==> src/rtl/edge_det_pkg.sv <==
// Shared constants for the multi-channel edge detector: per-channel edge-mode encodings.
package edge_det_pkg;

    localparam logic [1:0] MODE_OFF  = 2'b00;
    localparam logic [1:0] MODE_RISE = 2'b01;
    localparam logic [1:0] MODE_FALL = 2'b10;
    localparam logic [1:0] MODE_BOTH = 2'b11;

endpackage

==> src/rtl/edge_det_channel.sv <==
// One edge-detector channel: input synchroniser, glitch filter, edge qualification,
// and the sticky pending/overrun flags.
module edge_det_channel
    import edge_det_pkg::*;
#(
    parameter int SYNC_STAGES   = 2,
    parameter int FILTER_CYCLES = 1,
    parameter bit RESET_LEVEL   = 1'b1
) (
    input  logic       clk,
    input  logic       rst,
    input  logic       din,
    input  logic [1:0] mode,
    input  logic       clr,
    output logic       edge_pulse,
    output logic       level,
    output logic       pending,
    output logic       overrun
);

    localparam int CW = $clog2(FILTER_CYCLES) + 1;
    localparam logic [CW-1:0] CNT_LAST = CW'(FILTER_CYCLES - 1);

    logic [SYNC_STAGES-1:0] sync_q;
    logic [CW-1:0]          cnt;
    logic                   s;
    logic                   upd;
    logic                   rise_en;
    logic                   fall_en;
    logic                   q;

    assign s = sync_q[SYNC_STAGES-1];

    // A level update and its qualification are decided in the same cycle, so a mode change
    // only ever affects the next accepted transition.
    always_comb begin
        upd     = (s != level) && (cnt == CNT_LAST);
        rise_en = (mode == MODE_RISE) || (mode == MODE_BOTH);
        fall_en = (mode == MODE_FALL) || (mode == MODE_BOTH);
        q       = upd && (s ? rise_en : fall_en);
    end

    always_ff @(posedge clk) begin
        if (!rst) begin
            sync_q     <= {SYNC_STAGES{RESET_LEVEL}};
            level      <= RESET_LEVEL;
            cnt        <= '0;
            edge_pulse <= 1'b0;
            pending    <= 1'b0;
            overrun    <= 1'b0;
        end else begin
            sync_q[0] <= din;
            for (int i = 1; i < SYNC_STAGES; i++) begin
                sync_q[i] <= sync_q[i-1];
            end

            if (s == level) begin
                cnt <= '0;
            end else if (upd) begin
                level <= s;
                cnt   <= '0;
            end else begin
                cnt <= cnt + CW'(1);
            end

            edge_pulse <= q;

            // A new event always wins over a clear so it is never lost.
            if (q) begin
                pending <= 1'b1;
                if (clr) begin
                    overrun <= 1'b0;
                end else if (pending) begin
                    overrun <= 1'b1;
                end
            end else if (clr) begin
                pending <= 1'b0;
                overrun <= 1'b0;
            end
        end
    end

endmodule

==> src/rtl/multi_edge_detector.sv <==
// N-channel edge detector feeding the CPU event/interrupt logic; one independent
// channel per input plus a masked interrupt reduction.
module multi_edge_detector
    import edge_det_pkg::*;
#(
    parameter int NUM_CH        = 4,
    parameter int SYNC_STAGES   = 2,
    parameter int FILTER_CYCLES = 1,
    parameter bit RESET_LEVEL   = 1'b1
) (
    input  logic                  clk,
    input  logic                  rst,
    input  logic [NUM_CH-1:0]     din,
    input  logic [2*NUM_CH-1:0]   mode,
    input  logic [NUM_CH-1:0]     clr,
    input  logic [NUM_CH-1:0]     irq_mask,
    output logic [NUM_CH-1:0]     edge_pulse,
    output logic [NUM_CH-1:0]     level,
    output logic [NUM_CH-1:0]     pending,
    output logic [NUM_CH-1:0]     overrun,
    output logic                  irq
);

    for (genvar g = 0; g < NUM_CH; g++) begin : g_ch
        edge_det_channel #(
            .SYNC_STAGES  (SYNC_STAGES),
            .FILTER_CYCLES(FILTER_CYCLES),
            .RESET_LEVEL  (RESET_LEVEL)
        ) u_ch (
            .clk       (clk),
            .rst       (rst),
            .din       (din[g]),
            .mode      (mode[2*g+1:2*g]),
            .clr       (clr[g]),
            .edge_pulse(edge_pulse[g]),
            .level     (level[g]),
            .pending   (pending[g]),
            .overrun   (overrun[g])
        );
    end

    assign irq = |(pending & irq_mask);

endmodule

==> config.mk <==
export PLATFORM = asap7
export DESIGN_NAME = multi_edge_detector
export DESIGN_NICKNAME = d
export VERILOG_FILES = /design/src/rtl/edge_det_pkg.sv /design/src/rtl/edge_det_channel.sv /design/src/rtl/multi_edge_detector.sv
export SDC_FILE = /design/constraint.sdc
export NUM_CORES = 1
export LEC_CHECK = 0
export BUFFER_PORTS_ARGS = -buffer_cell BUFx2_ASAP7_75t_R
export CAP_MARGIN = 5
export CORE_MARGIN = 1
export CORE_UTILIZATION = 45
export CORNER = TC
export DETAILED_ROUTE_END_ITERATION = 8
export PLACE_DENSITY = 0.78
export SETUP_SLACK_MARGIN = 15.0
export SLEW_MARGIN = 20
export SYNTH_ARGS = -nofsm -noshare
export SYNTH_HDL_FRONTEND = slang
export SYNTH_SLANG_ARGS = --single-unit
==> constraint.sdc <==
# times in ps, capacitances in fF
create_clock -name clk -period 360 [get_ports clk]
set_input_delay 18 -clock clk [delete_from_list [all_inputs] [get_ports clk]]
set_output_delay 18 -clock clk [all_outputs]
set_load 2 [all_outputs]
After elaboration in Yosys (flattened, before gate mapping)
Cells that the tools add are included.
Word-level totals
  register bits after elaboration: 28
  input bits: 22
  output and inout bits: 17
  logic and storage cells: 119
Cells by class
  add/subtract/negate cells: 4
  equal/unequal tests: 20
  mux-type cells: 24
  bitwise logic cells: 10
  reduce and logical (&&, ||, !) cells: 37
Operators by type and width (count)
  1-bit 2-to-1 mux: 24
  2-bit == test, second input constant: 8
  2-bit AND reduction: 8
  2-bit nonzero test: 8
  3-bit OR reduction: 4
  1-bit NOT: 9
  2-bit by 1-bit == test with 1-bit output, second input constant: 4
  1-bit logical AND: 8
  1-bit logical OR: 8
  1-bit adder, second input constant: 4
  4-bit bitwise AND: 1
  1-bit == test: 4
  1-bit inequality test: 4
  4-bit OR reduction: 1

Longest topological paths before layout
Gate-level depths: netlist of the first run.
  word-level depth: 6
  mapped depth: 4
  mapped depth without buffers: 4

By module
Synthesis of the first run repeated with hierarchy kept, for this count alone.
Unflattened totals
  cell total of the unflattened synthesis: 118
  area, all modules: 15.280 sq um
By module, submodules not included
  edge_det_channel: times used 4, cells each 29, area an instance 3.747 sq um, seq. area each 2.041 sq um
  multi_edge_detector: times used 1, cells each 2, area an instance 0.292 sq um, seq. area each 0.000 sq um

Worst setup path before layout of the first run
Ideal clock, no wire load.
  kind: register to register
  start point: register g_ch[2].u_ch.level
  end point: register g_ch[2].u_ch.overrun
  library setup time: 20.3 ps
  arrival: 145.3 ps
  data required time: 339.7 ps
  path slack: 194.4 ps
  cell stages (with the launch flop): 5
  buffers on the path: 0
  clock period less this slack: 165.6 ps
  cells stage by stage: DFFHQNx1 > INVx4 > AND3x1 > OA21x2 > AO32x2
Between the ends
  word-level cells in the longest chain between the ends: 5
  elaborated cells on any way between the ends: 6
  those cells by class: eq/ne: 1; mux: 1; reduce/logical: 4
Ends and longest elaborated chain
  from (decl): line edge_det_channel.sv:16  | output logic level,
  from (signal assigned): line edge_det_channel.sv:60  | level <= s;
  1-bit inequality test *: line edge_det_channel.sv:37  | upd = (s != level) && (cnt == CNT_LAST);
  1-bit logical AND *: line edge_det_channel.sv:37
  1-bit logical AND *: line edge_det_channel.sv:40  | q = upd && (s ? rise_en : fall_en);
  2-bit nonzero test (no line)
  2-bit AND reduction (no line)
  to (signal assigned): line edge_det_channel.sv:50  | overrun <= 1'b0;
  to (signal assigned): line edge_det_channel.sv:72  | overrun <= 1'b0;
  to (signal assigned): line edge_det_channel.sv:74  | overrun <= 1'b1;
  to (decl): line edge_det_channel.sv:18  | output logic overrun
Every way passes the cells marked *; elsewhere a longest branch is shown, timed or not.
A chain may end at the register's enable or synchronous reset.

Worst setup path in the final report of the first run
  start point: register g_ch[3].u_ch.pending
  end point: output port irq
Between the ends
  word-level cells in the longest chain between the ends: 2
Ends and longest elaborated chain
  from (decl): line edge_det_channel.sv:17  | output logic pending,
  from (signal assigned): line edge_det_channel.sv:49  | pending <= 1'b0;
  from (signal assigned): line edge_det_channel.sv:70  | pending <= 1'b1;
  from (signal assigned): line edge_det_channel.sv:77  | pending <= 1'b0;
  4-bit bitwise AND: line multi_edge_detector.sv:42  | assign irq = |(pending & irq_mask);
  4-bit OR reduction: line multi_edge_detector.sv:42
  to (decl): line multi_edge_detector.sv:21  | output logic irq
No other way between the ends.

==> results of run 1 <==
[cells in the mapped netlist (all sizes together)]
| master | instances | area (sq um) |
|---|---|---|
| DFFHQN | 28 | 8.16 |
| INV | 28 | 1.40 |
| BUF | 19 | 1.40 |
| NAND2 | 16 | 1.40 |
| AND3 | 12 | 1.05 |
| OA21 | 8 | 0.816 |
| AND2 | 4 | 0.350 |
| AO32 | 4 | 0.525 |
| NOR2 | 4 | 0.350 |
| OAI21 | 4 | 0.467 |
| AO221 | 1 | 0.146 |
| AO22 | 1 | 0.131 |
| TIELO | 1 | 0.0437 |
[where the power goes]
group          internal, mW  total, mW  leakage (nW)  switching (mW)
clock               0.00991     0.0366         0.281          0.0267
combinational       0.00788     0.0148          11.7         0.00691
sequential           0.0931     0.0952          6.18         0.00216
[state kept, by name (all words and copies together), names as in the netlist]
register              flops
g_ch.u_ch.cnt             4
g_ch.u_ch.level           4
g_ch.u_ch.pending         4
g_ch.u_ch.edge_pulse      4
g_ch.u_ch.sync_q          8
g_ch.u_ch.overrun         4
[cell type report]
| type | count | area share, % |
|---|---|---|
| Tap cell | 42 | 6.08 |
| Inverter | 28 | 6.95 |
| Timing Repair Buffer | 50 | 18.1 |
| Multi-Input combinational cell | 54 | 26.0 |
| Clock inverter | 1 | 0.362 |
| Clock buffer | 3 | 1.09 |
| Tie cell | 4 | 0.869 |
| Sequential cell | 28 | 40.6 |
[worst paths after layout]
path	from	end	cells after the start
max	g_ch[3].u_ch.pending	irq	4
min	clr[0]	g_ch[0].u_ch.pending	4
max reg2reg	g_ch[1].u_ch.level	g_ch[1].u_ch.overrun	4
min reg2reg	g_ch[1].u_ch.sync_q[0]	g_ch[1].u_ch.sync_q[1]	1
[routing by layer]
layer  vias to the layer above  routed length (um)  GRT usage, %  share of wire, %
M1                         454                   -             -                 -
M2                         512                 102          10.4                43
M3                          48                 102          9.21                43
M4                          17                  17          1.82               7.2
M5                           0                  14          2.50               5.9
M6                           0                   0             0                 0
M7                           -                   0             0                 0
[cells by family (layout without fill, tap and decap cells)]
logic type / count (synthesis) / count (layout) / synth area share (%)
simple gates: 36 / 36 / 19.4
compound gates: 18 / 18 / 12.8
buf+inv: 47 / 82 / 17.2
flops: 28 / 28 / 50.3
other cells: 1 / 4 / 0.269
[worst reg2reg max path: stages (launching register included)]
cell	delay [ps]
DFFHQNx1	72
INVx4	14
AND3x1	24
OA21x2	25
AO32x2	30
[what timing repair did]
item | in CTS | in global routing
hold buffers | 12 | 0
hold endpoints to repair | 12 | 0
setup endpoints to repair | 0 | 0
[stage by stage]
stage	hold WS, ps	std cells	utilization, %
2_1_floorplan	19.3	133	-
3_3_place_gp	37.2	194	56.3
3_5_place_dp	37.6	194	56.3
4_1_cts	3.81	210	59.8
5_1_grt	3.14	210	59.8
6_report	5.87	210	59.8
==> flow_metrics.py, run 1 <==
metrics = {
    "run_status": {
        "status": "complete, no violations",
    },
    "hold_path": {
        "hold_class": "input port to register",
    },
    "sta": {
        "setup_violations": 0,
        "slew_viol_final": 0,
        "worst_slack_ps": 130,
        "worst_pin_slew_ps": 117,
        "clock_skew_ps": 5.20,
        "rsz0062_at_grt": "false",
        "period_needed_ps": 230,
        "relSlewSlack_pct": 63.5,
        "setup_tns_ps": 0,
        "fin_crit_sh_pct": 63.9,
        "fmax_mhz": 4350,
        "finalHoldViolCount": 0,
    },
    "cells_and_area": {
        "finalInstanceArea_sq_um": 20.1,
        "final_layout_size_suffix_gt1_share_pct": 44.0,
        "final_common_cell": "BUFx2",
        "layout_common_cells": "53 x BUFx2, 28 x DFFHQNx1, 24 x INVx1",
        "antenna_cells": 0,
        "multi_input_area_sq_um": 5.23,
        "area_growth_pct": 24.0,
        "nNetsFinal": 191,
        "seqCellArea_sq_um": 8.16,
        "nFillCells": 178,
    },
    "worst_setup_path": {
        "critical_path.max_fanout": 3,
        "endpoint_kind": "output port",
        "path_delay_family": "flip-flops",
        "cp-start-kind": "register",
        "max_stage_delay_ps": 65,
        "path_buf_inv": 2,
        "r2r_slack_ps": 188,
        "arrival_ps": 212,
        "crit_chain": "INVx1, AO22x1, AO221x1, BUFx2",
        "crit_type": "register to output port",
        "cp_slowest_cell": "DFFHQNx1",
        "cp.required_ps": 342,
    },
    "grt": {
        "grt_max_degree": 29,
        "track_usage_pct": 4.86,
        "grt_pass1_wl_um": 416,
        "grt_pass1_vias": 1099,
        "grt_overflow_total": 0,
    },
    "placement": {
        "placed_area_sq_um": 19.0,
        "gp_congestion": 0.515,
        "place_ws_ps": 188,
        "port_buffers": 38,
        "dp_hpwl_um": 196,
    },
    "clocking": {
        "cts_buffers": 3,
        "post-cts-setup-buffer-count": 0,
        "cts_resized": 0,
        "clk_latency_ps": 52,
        "clockRootBuffer": "BUFx2",
        "h-tree-depth": 1,
        "clock_path_buffers": 2,
        "cts_tree": "built",
        "cts.sinks": 28,
        "clk_pin_slew_worst_paths_ps": 47,
    },
    "drt": {
        "antenna_left": 0,
        "drt-total-wl_um": 236,
        "drtIter0Drc": 36,
        "drc": 0,
        "via_per_inst": 4.91,
        "num_vias": 1031,
        "firstDrtPassIters": 2,
        "wl_per_cell_um": 1.12,
    },
    "flow_run": {
        "maxCapViolCount": 0,
    },
    "floorplan": {
        "die_w_um": 8.01,
        "rows": 21,
        "die-area_sq_um": 64.1,
        "core_sq_um": 33.7,
        "io_pins": 39,
        "die_h_um": 8.01,
        "start_util_pct": 48.2,
    },
    "synth": {
        "synthDistinctLibCells": 15,
        "postSynthCellCount": 130,
        "syn_avg_cell_area_sq_um": 0.125,
        "yosysWarnings": 1,
        "ys_seq_area_share_pct": 50.3,
        "synth_seq_cells": 28,
        "syn_area_sq_um": 16.2,
    },
    "power_and_ir_drop": {
        "power.density_nw_per_um2": 7280,
        "vdd_drop_max_v": 0.00234,
        "power_mw": 0.147,
        "p_leak_nw": 18.2,
    },
}
Power figures use the tool's default switching activity.
==> run 2, diff against run 1 <==
==> constraint.sdc (replaced) <==
# times in ps, capacitances in fF
create_clock -name clk -period 240 [get_ports clk]
set_input_delay 12 -clock clk [delete_from_list [all_inputs] [get_ports clk]]
set_output_delay 12 -clock clk [all_outputs]
set_load 2 [all_outputs]
==> flow_metrics.py, run 2 (synthesized netlist as in run 1, its figures left out) <==
metrics = {
    "worst_setup_path": {
        "r2r_start": "g_ch[1].u_ch.level",
        "crit_start": "g_ch[1].u_ch.pending",
        "r2r_cells": 4,
        "endpoint_kind": "output port",
        "crit_chain": "INVx2, AO22x2, AO221x1, BUFx3",
        "r2r_slack_ps": 70,
        "cp.required_ps": 228,
        "r2r_end": "g_ch[1].u_ch.overrun",
        "crit_type": "register to output port",
        "critical_path.max_fanout": 3,
        "arrival_ps": 208,
        "cp-start-kind": "register",
        "max_stage_delay_ps": 66,
        "cp_slowest_cell": "DFFHQNx1",
    },
    "power_and_ir_drop": {
        "power_mw": 0.229,
        "p_leak_nw": 19.7,
        "vdd_drop_max_v": 0.00318,
        "power.density_nw_per_um2": 10800,
    },
    "cells_and_area": {
        "nNetsFinal": 204,
        "stdcell_count": 223,
        "largest_register_ffs": 8,
        "final_layout_size_suffix_gt1_share_pct": 49.2,
        "final_common_cell": "BUFx2",
        "final_core_util_pct": 63.0,
        "finalInstanceArea_sq_um": 21.2,
        "area_growth_pct": 30.7,
        "layout_common_cells": "61 x BUFx2, 28 x DFFHQNx1, 23 x INVx1",
        "regMostFlops": "g_ch.u_ch.sync_q",
        "antenna_cells": 0,
    },
    "hold_path": {
        "hold_class": "input port to register",
        "whs_endpoint": "g_ch[3].u_ch.overrun",
        "min_from": "clr[3]",
        "hold_depth": 4,
    },
    "sta": {
        "worst_pin_slew_ps": 87.6,
        "fin_crit_sh_pct": 91.9,
        "holdWs_ps": 5.37,
        "finalHoldViolCount": 0,
        "slew_viol_final": 0,
        "clock_skew_ps": 3.49,
        "worst_slack_ps": 19.5,
        "setup_violations": 0,
        "period_needed_ps": 220,
        "relSlewSlack_pct": 72.6,
        "rsz0062_at_grt": "true",
        "setup_tns_ps": 0,
        "fmax_mhz": 4540,
    },
    "clocking": {
        "clockRootBuffer": "BUFx2",
        "h-tree-depth": 1,
        "clk_latency_ps": 51,
        "cts_buffers": 3,
        "cts.sinks": 28,
        "cts_tree": "built",
        "clock_path_buffers": 2,
        "clk_pin_slew_worst_paths_ps": 46,
    },
    "placement": {
        "placed_cells": 195,
        "gp_congestion": 0.527,
        "placed_area_sq_um": 19.1,
        "port_buffers": 38,
        "dp_hpwl_um": 193,
        "place_ws_ps": 69.7,
    },
    "floorplan": {
        "die_w_um": 8.01,
        "io_pins": 39,
        "die-area_sq_um": 64.1,
        "rows": 21,
        "core_sq_um": 33.7,
        "die_h_um": 8.01,
        "start_util_pct": 48.2,
    },
    "drt": {
        "wl_per_cell_um": 1.13,
        "num_vias": 1125,
        "drt-total-wl_um": 253,
        "via_per_inst": 5.04,
        "firstDrtPassIters": 2,
        "antenna_left": 0,
        "drtIter0Drc": 25,
        "drc": 0,
    },
    "flow_run": {
        "maxCapViolCount": 0,
    },
    "grt": {
        "grt_overflow_total": 0,
        "grt_max_degree": 24,
        "grt_pass1_wl_um": 428,
        "track_usage_pct": 5.16,
        "grt_pass1_vias": 1097,
    },
    "run_status": {
        "status": "complete, no violations",
    },
}
## run 2: cell count changes in the layout (fill, tap and decap cells not counted), sizes merged
cell / change
BUF: +14
INV: -1
## run 2: cell type report
type	count	area, sq um
tie cells	4	0.175
inverters	28	1.41
multi-input cells	54	5.25
fillers	203	12.5
repair buffers	63	4.67
flip-flops and latches	28	8.16
well taps	42	1.22
clock buffers	4	0.335
## run 2: report_power, final
group / leakage, nW / switching (mW) / internal [mW]
logic: 13.2 / 0.0112 / 0.0144
registers: 6.18 / 0.00326 / 0.140
clock network: 0.341 / 0.0396 / 0.0206
## run 2: worst max-delay path by stage
stage                                 endpoint  cells after the start
after floorplan           g_ch[2].u_ch.overrun                      4
after global placement    g_ch[1].u_ch.overrun                      4
after detailed placement  g_ch[2].u_ch.overrun                      4
after CTS                                  irq                      4
after global routing                       irq                      4
final                                      irq                      4
## run 2: metal layers
layer	vias to the layer above	wire (um)	GRT usage [%]	part of all wire (%)
M1	480	-	-	-
M2	570	97	9.76	38
M3	59	117	9.94	46
M4	16	25	2.95	9.9
M5	0	13	2.83	5.1
M6	0	0	0	0
M7	-	0	0	0
## run 2: critical path, delay by kind of cell, from the launching register on
family          cells  cell delay [ps]
compound gates      2               57
buf+inv             2               33
flops               1               66
## run 2: repair_timing
action | in CTS | in global routing
setup buffers | 3 | 0
endpoints found under the setup margin | 1 | 1
resized for setup | 0 | 3
pin swaps | 0 | 1
gates cloned | 0 | 0
hold endpoints to repair | 16 | 3
hold buffers | 18 | 3
==> run 3, diff against run 2 <==
--- a/config.mk
+++ b/config.mk
@@ -11,7 +11,8 @@
 export CORE_UTILIZATION = 45
 export CORNER = TC
 export DETAILED_ROUTE_END_ITERATION = 8
-export PLACE_DENSITY = 0.78
+export HOLD_SLACK_MARGIN = 10.0
+export PLACE_DENSITY = 0.81
 export SETUP_SLACK_MARGIN = 15.0
 export SLEW_MARGIN = 20
 export SYNTH_ARGS = -nofsm -noshare
==> constraint.sdc (replaced) <==
# times in ps, capacitances in fF
create_clock -name clk -period 181 [get_ports clk]
set_input_delay 9.05 -clock clk [delete_from_list [all_inputs] [get_ports clk]]
set_output_delay 9.05 -clock clk [all_outputs]
set_load 2 [all_outputs]
==> flow_metrics.py, run 3 (synthesized netlist as in run 1, its figures left out) <==
metrics = {
    "run_status": {
        "status": "complete, but fails checks",
        "violations": "setup timing",
    },
    "flow_run": {
        "maxCapViolCount": 0,
    },
    "power_and_ir_drop": {
        "vdd_drop_max_v": 0.00444,
        "power.density_nw_per_um2": 12700,
        "sequentialPowerShare_pct": 63.1,
        "p_switching_mw": 0.0721,
        "p_int_mw": 0.228,
        "p_clk_share_pct": 22.7,
        "p_sw_share_pct": 24.0,
        "p_leak_nw": 24.6,
        "combPwrFrac_pct": 14.3,
    },
    "worst_setup_path": {
        "critical_path.max_fanout": 2,
        "r2r_end": "g_ch[3].u_ch.overrun",
        "r2r_start": "g_ch[3].u_ch.pending",
        "r2r_cells": 5,
        "endpoint_kind": "output port",
        "path_delay_family": "flip-flops",
        "cp_slowest_cell": "DFFHQNx1",
        "path_buf_inv": 2,
        "arrival_ps": 206,
        "cp-start-kind": "register",
        "cp.required_ps": 172,
        "max_stage_delay_ps": 62,
        "r2r_slack_ps": 9,
        "crit_chain": "INVx1, AO22x1, AO221x1, BUFx3",
        "crit_type": "register to output port",
    },
    "drt": {
        "via_per_inst": 5.00,
        "wl_per_cell_um": 1.24,
        "num_vias": 1235,
        "drtIter0Drc": 11,
        "drc": 0,
        "firstDrtPassIters": 3,
        "drt-total-wl_um": 307,
        "antenna_left": 0,
    },
    "floorplan": {
        "die_h_um": 8.01,
        "die_w_um": 8.01,
        "core_sq_um": 33.7,
        "start_util_pct": 48.2,
        "die-area_sq_um": 64.1,
        "rows": 21,
        "io_pins": 39,
    },
    "cells_and_area": {
        "final_core_util_pct": 70.0,
        "area_growth_pct": 45.2,
        "regMostFlops": "g_ch.u_ch.sync_q",
        "final_common_cell": "BUFx2",
        "nNetsFinal": 229,
        "layout_common_cells": "65 x BUFx2, 28 x DFFHQNx1, 22 x INVx1",
        "nFillCells": 172,
        "finalInstanceArea_sq_um": 23.6,
        "multi_input_area_sq_um": 5.23,
        "final_layout_size_suffix_gt1_share_pct": 55.1,
        "largest_register_ffs": 8,
        "stdcell_count": 247,
        "seqCellArea_sq_um": 8.16,
        "antenna_cells": 0,
    },
    "sta": {
        "slew_viol_final": 0,
        "setup_tns_ps": -34.5,
        "fin_crit_sh_pct": 119,
        "worst_pin_slew_ps": 71.5,
        "setup_violations": 1,
        "period_needed_ps": 216,
        "finalHoldViolCount": 0,
        "fmax_mhz": 4640,
        "rsz0062_at_grt": "true",
        "worst_slack_ps": -34.5,
        "relSlewSlack_pct": 77.7,
        "clock_skew_ps": 0.732,
    },
    "placement": {
        "place_ws_ps": 10.4,
        "gp_congestion": 0.525,
        "dp_hpwl_um": 202,
        "port_buffers": 38,
        "placed_cells": 195,
        "placed_area_sq_um": 19.1,
    },
    "clocking": {
        "cts_tree": "built",
        "cts.sinks": 28,
        "clockRootBuffer": "BUFx2",
        "clk_latency_ps": 51,
        "clk_pin_slew_worst_paths_ps": 44,
        "h-tree-depth": 1,
        "cts_buffers": 3,
        "clock_path_buffers": 2,
    },
    "hold_path": {
        "min_from": "din[1]",
        "hold_depth": 6,
        "whs_endpoint": "g_ch[1].u_ch.sync_q[0]",
        "hold_class": "input port to register",
    },
    "grt": {
        "grt_pass1_vias": 1270,
        "grt_pass1_wl_um": 485,
        "grt_overflow_total": 0,
        "track_usage_pct": 5.84,
        "grt_max_degree": 21,
    },
}
run 3: changes by cell type in the layout (fill, tap and decap cells not counted):
cell	before	now
INVx2	1	2
BUFx4f	1	0
AO22x2	1	0
AO22x1	0	1
BUFx3	5	20
BUFx6f	0	6
INVx1	23	22
BUFx2	61	65
run 3: layout make-up:
class,count,area share (%)
clock buffers,3,0.927
tie cells,4,0.742
repair buffers,88,30.3
multi-input cells,54,22.2
well taps,42,5.19
inverters,28,6.06
flip-flops and latches,28,34.6
run 3: per-layer routing:
metal / wire length [um] / GRT usage, % / part of all wire [%] / vias to the layer above
M7: 0 / 0 / 0 / -
M6: 0 / 0 / 0 / 0
M5: 16 / 2.90 / 5.2 / 0
M4: 23 / 2.58 / 7.5 / 16
M3: 155 / 12.9 / 50 / 56
M2: 111 / 10.2 / 36 / 634
M1: - / - / - / 529
run 3: worst max path at each step:
stage	from	to	slack (ps)	depth (start not counted)
global placement	g_ch[1].u_ch.level	g_ch[1].u_ch.overrun	13	4
detailed placement	g_ch[2].u_ch.level	g_ch[2].u_ch.overrun	10	4
global route	g_ch[3].u_ch.pending	irq	-42	4
CTS	g_ch[1].u_ch.pending	irq	-32	4
finish	g_ch[1].u_ch.pending	irq	-35	4
floorplan	g_ch[2].u_ch.level	g_ch[2].u_ch.overrun	15	4
run 3: what timing repair did:
action	4_1_cts	5_1_grt
hold endpoints to repair	20	2
hold buffers	31	2
resized for setup	10	11
setup buffers	10	7
pin swaps	11	12
endpoints found under the setup margin	12	15
run 3: power groups by stage:
stage               clock (mW)  combinational, mW  sequential [mW]
floorplan                    0             0.0163            0.197
global placement             0             0.0253            0.197
detailed placement           0             0.0259            0.198
CTS                     0.0688             0.0399            0.189
global route            0.0734             0.0449            0.190
finish                  0.0681             0.0428            0.189
run 3: worst register-to-register path: stages, from the launching register on:
cell and delay [ps]:
DFFHQNx1 62, INVx1 16, BUFx3 21, BUFx3 16, AND3x1 22, AO32x2 28
run 3: metrics by stage:
step	hold WS, ps	total power, mW
floorplan	10.4	0.214
global placement	28.2	0.223
detailed placement	28.8	0.223
CTS	10.1	0.298
global route	12.9	0.308
finish	13.9	0.300
